<file path="src/rtl/fir_decim_out_if.sv">
// rtl/fir_decim_out_if.sv - sample/handshake bundle for fir_decim_out
// Purpose: groups the filter-side input stream, the valid/ready output stream
//   and the overflow status/clear lines of fir_decim_out.
// Signals:
//   in_data/in_valid        filter sample stream (no backpressure)
//   out_data/out_valid/out_ready  decimated, requantised output stream
//   fifo_level              output FIFO occupancy, 0..FIFO_DEPTH
//   overflow/clear_ovf      sticky drop flag and its synchronous clear
// Modports: master = producer/consumer side, slave = fir_decim_out.
interface fir_decim_out_if #(
  parameter int DATA_WIDTH = 16,
  parameter int OUT_WIDTH  = 12,
  parameter int FIFO_DEPTH = 8
) ();
  logic signed [DATA_WIDTH-1:0]       in_data;
  logic                               in_valid;
  logic signed [OUT_WIDTH-1:0]        out_data;
  logic                               out_valid;
  logic                               out_ready;
  logic [$clog2(FIFO_DEPTH):0]        fifo_level;
  logic                               overflow;
  logic                               clear_ovf;

  modport master (
    output in_data, in_valid, out_ready, clear_ovf,
    input  out_data, out_valid, fifo_level, overflow
  );

  modport slave (
    input  in_data, in_valid, out_ready, clear_ovf,
    output out_data, out_valid, fifo_level, overflow
  );
endinterface

</file>
<file path="src/rtl/fir_decim_out.sv">
// rtl/fir_decim_out.sv - decimate, requantise and buffer fir_filter output
// Purpose: keeps every DECIM-th valid sample, rounds it (half-up) by an
//   arithmetic right shift of SHIFT, saturates to OUT_WIDTH bits and queues it
//   in a FIFO_DEPTH-entry FIFO toward a valid/ready consumer.
// Ports:
//   clk   rising-edge clock
//   rst   synchronous active-high reset
//   bus   fir_decim_out_if.slave: in_data/in_valid in, out_data/out_valid out,
//         out_ready in, fifo_level out, overflow out, clear_ovf in
module fir_decim_out #(
  parameter int DATA_WIDTH = 16,
  parameter int OUT_WIDTH  = 12,
  parameter int DECIM      = 4,
  parameter int SHIFT      = 4,
  parameter int FIFO_DEPTH = 8
) (
  input logic            clk,
  input logic            rst,
  fir_decim_out_if.slave bus
);

  localparam int CNT_W = (DECIM > 1) ? $clog2(DECIM) : 1;
  localparam int AW    = $clog2(FIFO_DEPTH);

  // Rounding offset 2^(SHIFT-1), or 0 when SHIFT is 0.
  localparam int RND  = (1 << SHIFT) >> 1;
  localparam int OMAX = (1 << (OUT_WIDTH - 1)) - 1;
  localparam int OMIN = -(1 << (OUT_WIDTH - 1));

  localparam logic signed [DATA_WIDTH:0] RND_V  = (DATA_WIDTH + 1)'(RND);
  localparam logic signed [DATA_WIDTH:0] OMAX_V = (DATA_WIDTH + 1)'(OMAX);
  localparam logic signed [DATA_WIDTH:0] OMIN_V = (DATA_WIDTH + 1)'(OMIN);

  logic [CNT_W-1:0]            cnt;
  logic                        s1_valid;
  logic signed [OUT_WIDTH-1:0] s1_data;

  logic signed [OUT_WIDTH-1:0] mem [FIFO_DEPTH];
  logic [AW-1:0]               wr_ptr;
  logic [AW-1:0]               rd_ptr;
  logic [AW:0]                 level;
  logic                        ovf;

  logic                        keep;
  logic signed [DATA_WIDTH:0]  t_w;
  logic signed [DATA_WIDTH:0]  r_w;
  logic signed [OUT_WIDTH-1:0] q_w;
  logic                        not_empty;
  logic                        rd;
  logic                        wr;
  logic                        drop;

  assign keep = bus.in_valid && (cnt == '0);

  // One extra bit of headroom so the rounding add cannot wrap.
  assign t_w = $signed({bus.in_data[DATA_WIDTH-1], bus.in_data}) + RND_V;
  assign r_w = t_w >>> SHIFT;

  always_comb begin
    q_w = r_w[OUT_WIDTH-1:0];
    if (r_w > OMAX_V)      q_w = OMAX_V[OUT_WIDTH-1:0];
    else if (r_w < OMIN_V) q_w = OMIN_V[OUT_WIDTH-1:0];
  end

  assign not_empty = (level != '0);
  assign rd        = not_empty && bus.out_ready;
  // A read in the same cycle frees the slot, so a full FIFO still accepts.
  assign wr        = s1_valid && ((level != (AW + 1)'(FIFO_DEPTH)) || rd);
  assign drop      = s1_valid && !wr;

  always_ff @(posedge clk) begin
    if (rst) begin
      cnt      <= '0;
      s1_valid <= 1'b0;
      s1_data  <= '0;
      wr_ptr   <= '0;
      rd_ptr   <= '0;
      level    <= '0;
      ovf      <= 1'b0;
    end else begin
      if (bus.in_valid) begin
        if (cnt == CNT_W'(DECIM - 1)) cnt <= '0;
        else                          cnt <= cnt + 1'b1;
      end

      s1_valid <= keep;
      if (keep) s1_data <= q_w;

      if (wr) wr_ptr <= wr_ptr + 1'b1;
      if (rd) rd_ptr <= rd_ptr + 1'b1;

      case ({wr, rd})
        2'b10:   level <= level + 1'b1;
        2'b01:   level <= level - 1'b1;
        default: level <= level;
      endcase

      // A drop in the same cycle as a clear leaves the flag set.
      if (drop)               ovf <= 1'b1;
      else if (bus.clear_ovf) ovf <= 1'b0;
    end
  end

  // Storage needs no reset: the head is masked to 0 while the FIFO is empty.
  always_ff @(posedge clk) begin
    if (wr) mem[wr_ptr] <= s1_data;
  end

  assign bus.out_valid  = not_empty;
  assign bus.out_data   = not_empty ? mem[rd_ptr] : '0;
  assign bus.fifo_level = level;
  assign bus.overflow   = ovf;

endmodule

</file>
<file path="src/flat_wrapper.sv">
// flat-port wrapper written by rule: the top's interface ports become plain ports
module fir_decim_out_flat 
#(
  parameter int DATA_WIDTH = 16,
  parameter int OUT_WIDTH  = 12,
  parameter int DECIM      = 4,
  parameter int SHIFT      = 4,
  parameter int FIFO_DEPTH = 8
)
  (clk, rst, bus_in_data, bus_in_valid, bus_out_ready, bus_clear_ovf, bus_out_data, bus_out_valid, bus_fifo_level, bus_overflow);
  fir_decim_out_if #(.DATA_WIDTH(DATA_WIDTH), .OUT_WIDTH(OUT_WIDTH), .FIFO_DEPTH(FIFO_DEPTH)) bus_i ();
  input logic clk;
  input logic rst;
  input wire logic [$bits(bus_i.in_data)-1:0] bus_in_data;
  input wire logic [$bits(bus_i.in_valid)-1:0] bus_in_valid;
  input wire logic [$bits(bus_i.out_ready)-1:0] bus_out_ready;
  input wire logic [$bits(bus_i.clear_ovf)-1:0] bus_clear_ovf;
  output wire logic [$bits(bus_i.out_data)-1:0] bus_out_data;
  output wire logic [$bits(bus_i.out_valid)-1:0] bus_out_valid;
  output wire logic [$bits(bus_i.fifo_level)-1:0] bus_fifo_level;
  output wire logic [$bits(bus_i.overflow)-1:0] bus_overflow;
  assign bus_i.in_data = bus_in_data;
  assign bus_i.in_valid = bus_in_valid;
  assign bus_i.out_ready = bus_out_ready;
  assign bus_i.clear_ovf = bus_clear_ovf;
  assign bus_out_data = bus_i.out_data;
  assign bus_out_valid = bus_i.out_valid;
  assign bus_fifo_level = bus_i.fifo_level;
  assign bus_overflow = bus_i.overflow;
  fir_decim_out #(.DATA_WIDTH(DATA_WIDTH), .OUT_WIDTH(OUT_WIDTH), .DECIM(DECIM), .SHIFT(SHIFT), .FIFO_DEPTH(FIFO_DEPTH)) u_core (.clk(clk), .rst(rst), .bus(bus_i));
endmodule
</file>
<file path="config.mk">
export PLATFORM = asap7
export DESIGN_NAME = fir_decim_out_flat
export DESIGN_NICKNAME = d
export VERILOG_FILES = /design/src/rtl/fir_decim_out_if.sv /design/src/rtl/fir_decim_out.sv /design/src/flat_wrapper.sv
export SDC_FILE = /design/constraint.sdc
export NUM_CORES = 1
export LEC_CHECK = 0
export CORE_MARGIN = 1
export CORE_UTILIZATION = 35
export CORNER = TC
export DETAILED_ROUTE_END_ITERATION = 8
export DONT_BUFFER_PORTS = 1
export GPL_TIMING_DRIVEN = 0
export HOLD_SLACK_MARGIN = 15.0
export PLACE_DENSITY = 0.63
export REMOVE_ABC_BUFFERS = 1
export SETUP_SLACK_MARGIN = 30.0
export SLEW_MARGIN = 25
export SYNTH_ARGS = -nofsm -noshare
export SYNTH_HDL_FRONTEND = slang
export SYNTH_SLANG_ARGS = --single-unit
</file>
<file path="constraint.sdc">
# times in ps, capacitances in fF
create_clock -name clk -period 560 [get_ports clk]
set_clock_uncertainty 5 [all_clocks]
set_input_delay 56 -clock clk [delete_from_list [all_inputs] [get_ports clk]]
set_output_delay 56 -clock clk [all_outputs]
set_load 2 [all_outputs]
</file>
# Word-level counts from Yosys, hierarchy flattened
# Memory sizes are Yosys's and may differ from the RTL's. A register that Yosys moved wholly into a read port is not among the register bits.
# Index checks and enable logic that the tools add are counted.
# word_totals
ff_bits,26
ramBits,96
in_bits,21
out_inout_bits,18
word_cells,41
mem_count,1
# mem_list
memory,words,width,rd,rd_ports_with_merged_regs,wr,line_no,text
u_core.mem,8,12,1,1,1,fir_decim_out.sv:38,logic signed [OUT_WIDTH-1:0] mem [FIFO_DEPTH];
# op_classes
add_sub_neg,6
n_lt_le_gt_ge,2
n_eq_ne,4
n_mux,11
n_reduce_logical,10
# op_table
op,n
two-way mux 12 bit,3
"adder 16 x 5 -> 17 bit, second input constant",1
"> comparator 13 x 12 -> 1 bit, second input constant",1
"less-than comparator 13 x 12 -> 1 bit, second input constant",1
one-hot mux 4 bit (2 select lines),1
"adder 3 x 1 -> 3 bit, second input constant",2
two-way mux 3 bit,2
"adder 4 x 1 -> 4 bit, second input constant",1
"== test 2 bit, second input constant",2
logical AND 1 bit,4
two-way mux 1 bit,4
"!= test 4 bit, second input constant",1
nonzero test 2 bit,2
nonzero test 4 bit,1
"subtractor 4 x 1 -> 4 bit, second input constant",1
"adder 2 x 1 -> 2 bit, second input constant",1
"== test 2 x 1 -> 1 bit, second input constant",1
logical NOT 2 bit,1
two-way mux 2 bit,1
logical NOT 1 bit,1
logical OR 1 bit,1

# Longest topological paths before layout
# Gate-level depths: netlist (run 1).
# logic_depth
depth_word,7
depth_mapped,7

# Worst setup path after synthesis (run 1)
# OpenSTA, ideal clock, no wires.
# synth_path
kind,register to register
startpoint,"register u_core.level[0], in the netlist u_core.bus.fifo_level[0]"
endpoint,"register u_core.level[2], in the netlist u_core.bus.fifo_level[2]"
setup_ps,19.3
arrival_time_ps,282.6
setup_slack_ps,253.0
stages_incl_launch_ff,8
period_less_slack_ps,307.0
path_cell_list,DFFHQNx1 > AND4x1 > NOR2x1 > FAx1 > AND2x2 > OA211x2 > AO21x1 > AO21x1
# synth_between
elab_chain_len,6
elab_cells_between_ends,11
cone_classes,2 x add/sub; 3 x eq/ne; 1 x mux; 5 x reduce/logical
# synth_rtl
element,line_no,text
"start, declared",fir_decim_out.sv:41,logic [AW:0] level;
"start signal, assigned",fir_decim_out.sv:93,2'b10: level <= level + 1'b1;
"start signal, assigned",fir_decim_out.sv:94,2'b01: level <= level - 1'b1;
"start signal, assigned",fir_decim_out.sv:95,default: level <= level;
nonzero test 4 bit,fir_decim_out.sv:65,assign not_empty = (level != '0);
logical AND 1 bit,fir_decim_out.sv:66,assign rd = not_empty && bus.out_ready;
logical OR 1 bit,fir_decim_out.sv:68,assign wr = s1_valid && ((level != (AW + 1)'(FIFO_DEPTH)) || rd);
logical AND 1 bit,fir_decim_out.sv:68,
== test 2 x 1 -> 1 bit or == test 2 bit (tied branches),fir_decim_out.sv:92,"case ({wr, rd})"
one-hot mux 4 bit (2 select lines) or nonzero test 2 bit (tied branches),-,
# Several ways; a longest one is shown, not always the timed one.
# A chain may end at the register's enable or synchronous reset.

==> flow_metrics.env, run 1 <==
export IMPL_synth_fa_ha_area_share_pct=0.2253
export IMPL_p_leak_nw=90.50
export IMPL_m2_length_um=800
export IMPL_rsz0062_at_grt="no"
export IMPL_drc=0
export IMPL_setup_worst_path_end_class="primary output"
export IMPL_crit_reg2reg_launch="u_core.s1_valid"
export IMPL_dr_wl_m3_um=814
export IMPL_crit_fanout=25
export IMPL_worst_endpoint_required_ps=499
export IMPL_post_dp_cell_area_um2=89.90
export IMPL_grt_max_degree=57
export IMPL_cts_root_buf="BUFx4"
export IMPL_cts_clk_slew_worst_paths_ps=14
export IMPL_synth_compound_area_share_pct=24.83
export IMPL_min_path_type="in2reg"
export IMPL_worst_r2r_setup_slack_ps=149
export IMPL_fin_nets=718
export IMPL_clk_path_buf_depth=2
export IMPL_ant_nets=0
export IMPL_start_util_pct=35.47
export IMPL_critPathKind="reg2out"
export IMPL_synth_comb_area_leader="compound AO/OA/AOI/OAI gates"
export IMPL_dp_cells=746
export IMPL_status="completed"
export IMPL_grt_pass1_wl_um=2791
export IMPL_io_pins=39
export IMPL_first_pass_iters=4
export IMPL_wl_m4_um=166
export IMPL_maxSlewHeadroom_pct=27.10
export IMPL_fin_ws_ps=72.87
export IMPL_synth_cells=688
export IMPL_stdcell_area_um2=99.57
export IMPL_grt_total_usage_pct=6.798
export IMPL_dp_slack_ps=123.7
export IMPL_worst_pin_slew_ps=233.3
export IMPL_period_needed_ps=487.1
export IMPL_die_w_um=18.09
export IMPL_cts_max_level=4
export IMPL_r2r_cells=4
export IMPL_avgRoutedWirePerCell_um=2.179
export IMPL_vias=6003
export IMPL_ys_ff_latch=125
export IMPL_synth_top_cell_area_share_pct=40.23
export IMPL_coreArea_um2=255.5
export IMPL_yosys_area_top_type="DFFHQNx1"
export IMPL_die_y_um=18.09
export IMPL_ys_types=34
export IMPL_n_antenna_cell=0
export IMPL_total_power_mw=0.9398
export IMPL_synthTopCellsByArea="DFFHQNx1 (40%), AOI21x1 (13%), AND3x1 (11%)"
export IMPL_final_util_pct=38.97
export IMPL_slowest_delay_ps=125
export IMPL_overflow=0
export IMPL_cts_buffers=17
export IMPL_min_delay_start="bus_out_ready"
export IMPL_clock_fmax_mhz=2053
export IMPL_setup_viol=0
export IMPL_cp_start_kind="register"
export IMPL_synth_xor_area_share_pct=1.593
export IMPL_synth_seq_area_share_pct=40.23
export IMPL_cts_sinks=125
export IMPL_final_hold_violation_count=0
export IMPL_dp_hpwl_um=1091
export IMPL_drt_total_wl_um=1800
export IMPL_synth_simple_area_share_pct=24.65
export IMPL_cp_cell_sequence="INVx2 -> OA211x2 -> OR3x1 -> AND3x1"
export IMPL_drive_gt1_share_pct=24.58
export IMPL_holdPathEnd="u_core.bus.overflow"
export IMPL_p_per_area_nw_per_um2=9439
export IMPL_reg2reg_to="u_core.mem[0][3]"
export IMPL_layout_cells_non_filler=826
export IMPL_vdd_drop_max_uv=3791
export IMPL_cp_slowest_cell="DFFHQNx1"
export IMPL_areaGrowthSynthToFinish_pct=9.879
export IMPL_drv_slew=0
export IMPL_period_share_pct=86.99
export IMPL_routed_via_density=7.268
export IMPL_io_buffer_count=0
export IMPL_yosys_warnings=1
export IMPL_rows=59
export IMPL_drtIter0Drc=142
export IMPL_avgSynthCellArea_um2=0.1317
export IMPL_place_congestion=0.5425
export IMPL_clock_latency_ps=83
export IMPL_grt_pass1_vias=5345
export IMPL_die_area_um2=327.2
export IMPL_netlist_area_um2=90.62
export IMPL_cts_tree="done"
export IMPL_min_delay_path_depth=5
export IMPL_critical_path_arrival_ps=426
export IMPL_drv_cap=0
[sequential cells by signal (all words and copies together) (netlist names), named ones only]
register / cells
u_core.bus.fifo_level: 4
u_core.s1_data: 12
u_core.rd_ptr: 3
u_core.mem: 96
u_core.wr_ptr: 3
u_core.bus.overflow: 1
u_core.s1_valid: 1
u_core.cnt: 2
[synthesized netlist by cell type, drive strengths merged]
cell type and count:
AND2 8, OA21 4, AOI221 9, NOR3 1
DFFHQN 125, OR5 1, NOR2 7, AO32 1
AO221 1, AND5 2, OR3 27, AND4 7
XOR2 2, OR4 1, FA 1, NAND2 63
AO21 8, OR2 5, AOI211 6, XNOR2 7
NAND3 2, OAI21 2, OA211 52, AOI22 1
AND3 117, AOI21 101, INV 65, BUF 62
[critical path, delay by kind of cell (launching register included)]
kind,cells,cell delay (ps)
compound gates,1,67
buf+inv,1,79
flops,1,125
simple gates,2,59
[what timing repair did]
item,in CTS,in global routing
hold buffers,46,1
gates resized for setup,0,1
endpoints found under the hold margin,27,1
setup buffers,0,0
setup endpoints to repair,0,12
[kinds of logic (layout without fill, tap and decap cells)]
| family | Yosys count | in the layout |
|---|---|---|
| xor+xnor | 9 | 9 |
| fa+ha+maj | 1 | 1 |
| flops | 125 | 125 |
| compound gates | 185 | 185 |
| simple gates | 241 | 241 |
| buf+inv | 127 | 147 |
[area by class of cell]
class / instances / area [um2]
Clock buffer: 30 / 5.570
Multi-Input combinational cell: 436 / 46.48
Timing Repair Buffer: 51 / 4.651
Inverter: 65 / 2.872
Sequential cell: 125 / 36.48
Fill cell: 1200 / 155.9
Clock inverter: 1 / 0.07290
Tap cell: 118 / 3.441
[metal layers]
layer  share of wire, %  up-vias  track usage (%)
M7                    0        -                0
M6                    0        0                0
M5                  1.1        0            1.158
M4                  9.2       23            2.589
M3                   45      260            12.23
M2                   44     3322            17.47
M1                    -     2398                -
[power by group]
group	switching (mW)	internal, mW
Combinational	0.130	0.120
Sequential	0.0538	0.330
Clock	0.106	0.200
Total	0.289	0.650
[cells in the final DEF (no fill, tap or decap), types with 2 or more instances in the layout]
cell	netlist	final
AND2x2	8	8
AND3x1	117	117
AND4x1	4	4
AND4x2	3	3
AND5x2	2	2
AO21x1	8	8
AOI211x1	6	6
AOI21x1	101	101
AOI221x1	9	9
BUFx10	0	18
BUFx16f	0	3
BUFx2	49	50
BUFx24	0	2
BUFx4f	2	6
DFFHQNx1	125	124
INVx1	64	63
INVx2	1	2
NAND2x1	60	60
NAND2x2	3	3
NAND3x2	2	2
NOR2x1	7	7
OA211x2	52	52
OA21x2	4	4
OAI21x1	2	2
OR2x2	5	5
OR3x1	27	27
XNOR2x2	7	7
XOR2x2	2	2
[how the worst max path moves through the flow]
| stage | slack (ps) | end | start |
|---|---|---|---|
| 6_report | 73 | bus_out_data[2] | register |
| 3_3_place_gp | -57 | bus_out_data[7] | register |
| 5_1_grt | 58 | bus_out_data[2] | register |
| 4_1_cts | 33 | bus_out_data[2] | register |
| 2_1_floorplan | 27 | bus_out_data[0] | register |
| 3_5_place_dp | 124 | bus_out_data[2] | register |
[per-stage QoR]
step | hold WS [ps] | TNS (ps)
3_5_place_dp | 48.16 | 0
2_1_floorplan | 45.71 | 0
3_3_place_gp | 47.58 | -646.4
4_1_cts | 15.68 | 0
5_1_grt | 15.53 | 0
6_report | 18.85 | 0
(Power assumes the default switching activity.)
==> inputs of run 2 (changes only) <==
--- a/config.mk
+++ b/config.mk
@@ -12,7 +12,7 @@
 export DONT_BUFFER_PORTS = 1
 export GPL_TIMING_DRIVEN = 0
 export HOLD_SLACK_MARGIN = 15.0
-export PLACE_DENSITY = 0.63
+export PLACE_DENSITY = 0.65
 export REMOVE_ABC_BUFFERS = 1
 export SETUP_SLACK_MARGIN = 30.0
 export SLEW_MARGIN = 25
==> constraint.sdc (replaced) <==
# times in ps, capacitances in fF
create_clock -name clk -period 405 [get_ports clk]
set_clock_uncertainty 5 [all_clocks]
set_input_delay 60.75 -clock clk [delete_from_list [all_inputs] [get_ports clk]]
set_output_delay 60.75 -clock clk [all_outputs]
set_load 2 [all_outputs]
==> run 2 against run 1 <==
Worst hold slack better by 0.37 ps. Sequential share of layout area down 0.69 points. First-iteration DRC count down 24%. Critical path depth up 2. Largest power group unchanged. Via count up 0.77%. Non-clock buffer count up 1. Total power up 46%. Largest cell class unchanged. Routed wire length up 6.5%.
==> flow_metrics.env, run 2 (synthesis gave the netlist of run 1 again) <==
export IMPL_areaGrowthSynthToFinish_pct=12.07
export IMPL_cp_slowest_cell="DFFHQNx3"
export IMPL_crit_reg2reg_launch="u_core.s1_valid"
export IMPL_setup_worst_path_end_class="primary output"
export IMPL_grt_pass1_wl_um=2893
export IMPL_rows=59
export IMPL_dp_slack_ps=-35.51
export IMPL_worst_endpoint_required_ps=339
export IMPL_cts_buffers=17
export IMPL_p_per_area_nw_per_um2=13550
export IMPL_min_delay_path_depth=2
export IMPL_final_common_cell="DFFHQNx1"
export IMPL_routed_via_density=7.288
export IMPL_start_util_pct=35.47
export IMPL_io_pins=39
export IMPL_holdPathEnd="u_core.s1_data[5]"
export IMPL_grt_use_m3_pct=13.82
export IMPL_min_delay_start="bus_in_valid"
export IMPL_seqCellArea_um2=36.51
export IMPL_largest_register_ffs=96
export IMPL_n_fill_cell=1172
export IMPL_crit_fanout=8
export IMPL_total_power_mw=1.376
export IMPL_r2r_cells=4
export IMPL_largest_register="u_core.mem"
export IMPL_grt_pass1_vias=5473
export IMPL_grtUsagem2_pct=17.06
export IMPL_cp_start_kind="register"
export IMPL_drc=0
export IMPL_busiest_layer="M2"
export IMPL_clock_latency_ps=84
export IMPL_worst_pin_slew_ps=200.1
export IMPL_worst_r2r_setup_slack_ps=43
export IMPL_reg2reg_to="u_core.mem[1][8]"
export IMPL_drtIter0Drc=108
export IMPL_io_buffer_count=0
export IMPL_setup_viol=0
export IMPL_dp_hpwl_um=1091
export IMPL_fin_ws_ps=20.22
export IMPL_grt_total_usage_pct=7.161
export IMPL_drv_cap=0
export IMPL_clk_path_buf_depth=2
export IMPL_ant_nets=0
export IMPL_maxSlewHeadroom_pct=37.46
export IMPL_cp_depth=6
export IMPL_cts_clk_slew_worst_paths_ps=14
export IMPL_vdd_drop_max_uv=4700
export IMPL_cts_root_buf="BUFx4"
export IMPL_die_y_um=18.09
export IMPL_clock_fmax_mhz=2599
export IMPL_final_hold_violation_count=0
export IMPL_place_congestion=0.5450
export IMPL_drive_gt1_share_pct=27.95
export IMPL_drt_total_wl_um=1917
export IMPL_cts_tree="done"
export IMPL_period_needed_ps=384.8
export IMPL_first_pass_iters=4
export IMPL_worst_hold_slack_ps=19.22
export IMPL_final_cell_mix="DFFHQNx1 (122), AND3x1 (105), AOI21x1 (101)"
export IMPL_cts_max_level=4
export IMPL_tns_ps=0
export IMPL_cts_sinks=125
export IMPL_overflow=0
export IMPL_min_path_type="in2reg"
export IMPL_critical_path_arrival_ps=319
export IMPL_status="completed"
export IMPL_post_dp_cell_area_um2=90.16
export IMPL_die_w_um=18.09
export IMPL_worst_path_buf_inv=2
export IMPL_avgRoutedWirePerCell_um=2.310
export IMPL_grt_max_degree=53
export IMPL_multi_input_area_um2=47.18
export IMPL_cp_cell_sequence="BUFx12f -> BUFx16f -> NAND2x1 -> OA211x2 -> OR3x1 -> AND3x2"
export IMPL_crit_family="flip-flops"
export IMPL_coreArea_um2=255.5
export IMPL_die_area_um2=327.2
export IMPL_fin_nets=721
export IMPL_critPathKind="reg2out"
export IMPL_vias=6049
export IMPL_stdcell_area_um2=101.6
export IMPL_grt_use_m4_pct=2.324
export IMPL_rsz0062_at_grt="yes"
export IMPL_drv_slew=0
export IMPL_n_antenna_cell=0
export IMPL_period_share_pct=95.01
export IMPL_p_leak_nw=94.83
export IMPL_slowest_delay_ps=72
[run 2: cell types whose count changed in the layout (fill, tap and decap cells not counted), moves of 3 or more]
cell	change
AND3x1	-12
AND3x2	+12
BUFx2	-8
BUFx10	+5
BUFx12f	+5
NAND2x1	-5
NAND2x2	+5
BUFx3	+3
BUFx4f	-3
[run 2: worst reg2reg max path, delay by kind of cell, from the launching register on]
| family | cells | stage delay, ps |
|---|---|---|
| buffers and inverters | 1 | 32 |
| and+or+nand+nor | 1 | 121 |
| AOI/OAI and AO/OA | 2 | 117 |
| DFF | 1 | 76 |
[run 2: worst max-delay path by stage]
stage | startpoint | end | slack (ps)
finish | register | bus_out_data[0] | 20
global route | register | bus_out_data[0] | 13
CTS | u_core.s1_valid | u_core.mem[0][8] | 2
detailed placement | register | bus_out_data[0] | -36
global placement | register | bus_out_data[0] | -216
floorplan | register | bus_out_data[0] | -133
[run 2: metal layers]
layer	up-vias	routed length, um	part of all wire [%]
M1	2411	-	-
M2	3328	820	43
M3	271	910	47
M4	36	153	8.0
M5	3	29	1.5
M6	0	3	0.16
M7	-	0	0
[run 2: report_power, final]
group / internal [mW] / switching [mW] / leakage, nW
Combinational: 0.212 / 0.215 / 58.8
Clock: 0.286 / 0.147 / 8.45
Sequential: 0.456 / 0.0589 / 27.6
[run 2: through the flow]
step	std cells	util [%]
final	830	39.75
after global routing	830	39.75
after CTS	828	39.62
after detailed placement	747	35.29
after global placement	744	34.93
after floorplan	626	-
[run 2: layout make-up]
cell class | instances | share of cell area, %
Clock buffer | 31 | 5.628
Clock inverter | 1 | 0.07179
Inverter | 65 | 2.886
Multi-Input combinational cell | 438 | 46.46
Sequential cell | 125 | 35.95
Tap cell | 118 | 3.388
Timing Repair Buffer | 52 | 5.614
[run 2: repair_timing]
action                     4_1_cts  5_1_grt
setup buffers                    6        0
setup endpoints to repair       72       60
resized for setup               34        4
hold buffers                    36        1
hold endpoints to repair        26        1
cloned                           7        1
pin swaps                        7        5
==> inputs of run 3 (changes only) <==
--- a/config.mk
+++ b/config.mk
@@ -12,6 +12,7 @@
 export DONT_BUFFER_PORTS = 1
 export GPL_TIMING_DRIVEN = 0
 export HOLD_SLACK_MARGIN = 15.0
+export MAX_ROUTING_LAYER = M5
 export PLACE_DENSITY = 0.65
 export REMOVE_ABC_BUFFERS = 1
 export SETUP_SLACK_MARGIN = 30.0
==> run 3 against run 2 <==
Routed wire length fell by 0.10%. Combinational power about the same. Die area did not move. Highest routed layer is now M5. Critical endpoint unchanged. Count of clock-buffer cells in the layout stayed put. Final area did not move.
==> flow_metrics.env, run 3 (synthesis gave the netlist of run 1 again) <==
export IMPL_setup_worst_path_end_class="primary output"
export IMPL_drv_slew=0
export IMPL_drive_gt1_share_pct=27.95
export IMPL_cts_root_buf="BUFx4"
export IMPL_grt_pass1_wl_um=2895
export IMPL_drt_total_wl_um=1915
export IMPL_routed_via_density=7.264
export IMPL_coreArea_um2=255.5
export IMPL_n_fill_cell=1172
export IMPL_crit_family="flip-flops"
export IMPL_crit_reg2reg_launch="u_core.s1_valid"
export IMPL_final_hold_violation_count=0
export IMPL_min_delay_path_depth=2
export IMPL_drv_cap=0
export IMPL_total_power_mw=1.377
export IMPL_start_util_pct=35.47
export IMPL_clock_latency_ps=85
export IMPL_drtIter0Drc=114
export IMPL_worst_path_buf_inv=2
export IMPL_clk_path_buf_depth=2
export IMPL_final_common_cell="DFFHQNx1"
export IMPL_rsz0062_at_grt="yes"
export IMPL_critical_path_arrival_ps=319
export IMPL_cts_max_level=4
export IMPL_worst_hold_slack_ps=18.73
export IMPL_largest_register_ffs=96
export IMPL_n_antenna_cell=0
export IMPL_place_congestion=0.5660
export IMPL_die_w_um=18.09
export IMPL_p_leak_nw=94.83
export IMPL_period_needed_ps=385.0
export IMPL_critPathKind="reg2out"
export IMPL_vias=6029
export IMPL_maxSlewHeadroom_pct=37.29
export IMPL_largest_register="u_core.mem"
export IMPL_period_share_pct=95.07
export IMPL_reg2reg_to="u_core.mem[1][8]"
export IMPL_fin_nets=721
export IMPL_cp_slowest_cell="DFFHQNx3"
export IMPL_worst_endpoint_required_ps=339
export IMPL_cp_start_kind="register"
export IMPL_multi_input_area_um2=47.18
export IMPL_p_per_area_nw_per_um2=13560
export IMPL_cts_sinks=125
export IMPL_worst_pin_slew_ps=200.7
export IMPL_clock_fmax_mhz=2597
export IMPL_vdd_drop_max_uv=4716
export IMPL_cts_tree="done"
export IMPL_final_cell_mix="DFFHQNx1 (122), AND3x1 (105), AOI21x1 (101)"
export IMPL_cts_clk_slew_worst_paths_ps=14
export IMPL_first_pass_iters=4
export IMPL_dp_hpwl_um=1091
export IMPL_avgRoutedWirePerCell_um=2.307
export IMPL_ant_nets=0
export IMPL_crit_fanout=8
export IMPL_seqCellArea_um2=36.51
export IMPL_cts_buffers=17
export IMPL_holdPathEnd="u_core.s1_data[5]"
export IMPL_setup_viol=0
export IMPL_overflow=0
export IMPL_cp_cell_sequence="BUFx12f -> BUFx16f -> NAND2x1 -> OA211x2 -> OR3x1 -> AND3x2"
export IMPL_grt_total_usage_pct=9.361
export IMPL_slowest_delay_ps=72
export IMPL_grt_max_degree=53
export IMPL_grt_pass1_vias=5485
export IMPL_die_area_um2=327.2
export IMPL_status="completed"
export IMPL_r2r_cells=4
export IMPL_min_path_type="in2reg"
export IMPL_die_y_um=18.09
export IMPL_worst_r2r_setup_slack_ps=44
export IMPL_io_buffer_count=0
export IMPL_drc=0
export IMPL_areaGrowthSynthToFinish_pct=12.07
export IMPL_io_pins=39
export IMPL_rows=59
export IMPL_min_delay_start="bus_in_valid"
## run 3: cell counts in the layout (fill, tap and decap cells not counted)
No cell type changed its count.
## run 3: what timing repair did
action                                 CTS  global route
gates resized for setup                 34             4
endpoints found under the hold margin   26             1
pin swaps                                7             5
hold buffers                            36             1
gates cloned                             7             1
setup endpoints to repair               72            60
setup buffers                            6             0
## run 3: worst max path at each step
stage | from | endpoint | slack, ps | depth (start not counted)
2_1_floorplan | register | bus_out_data[0] | -133 | 3
3_3_place_gp | register | bus_out_data[0] | -216 | 3
3_5_place_dp | register | bus_out_data[0] | -36 | 4
4_1_cts | u_core.s1_valid | u_core.mem[0][8] | 2 | 4
5_1_grt | register | bus_out_data[0] | 13 | 6
6_report | register | bus_out_data[0] | 20 | 6
## run 3: routing by layer
metal  global-route usage [%]  wire [um]
M6                          -          0
M4                      2.216        134
M5                      1.918         31
M2                      17.23        837
M3                      13.79        911
M7                          -          0
## run 3: area by class of cell
class                      instances  area share [%]
tap                              118           3.388
clock inverter                     1         0.07179
sequential                       125           35.95
timing repair buffer              52           5.614
clock buffer                      31           5.628
multi-input combinational        438           46.46
inverter                          65           2.886
## run 3: report_power, final
part	internal, mW	leakage [nW]	switching (mW)
sequential	0.456	27.6	0.0590
combinational	0.212	58.8	0.215
clock	0.286	8.45	0.147
total	0.955	94.8	0.422
## run 3: through the flow
stage	setup TNS, ps	instances	instance area (um2)	utilization [%]	setup WS, ps
after floorplan	-1593	626	85.79	-	-132.8
after global placement	-2560	744	89.23	34.93	-216.0
after detailed placement	-379.7	747	90.16	35.29	-35.58
after CTS	0	828	101.2	39.62	1.952
after global routing	0	830	101.6	39.75	12.76
final	0	830	101.6	39.75	19.98
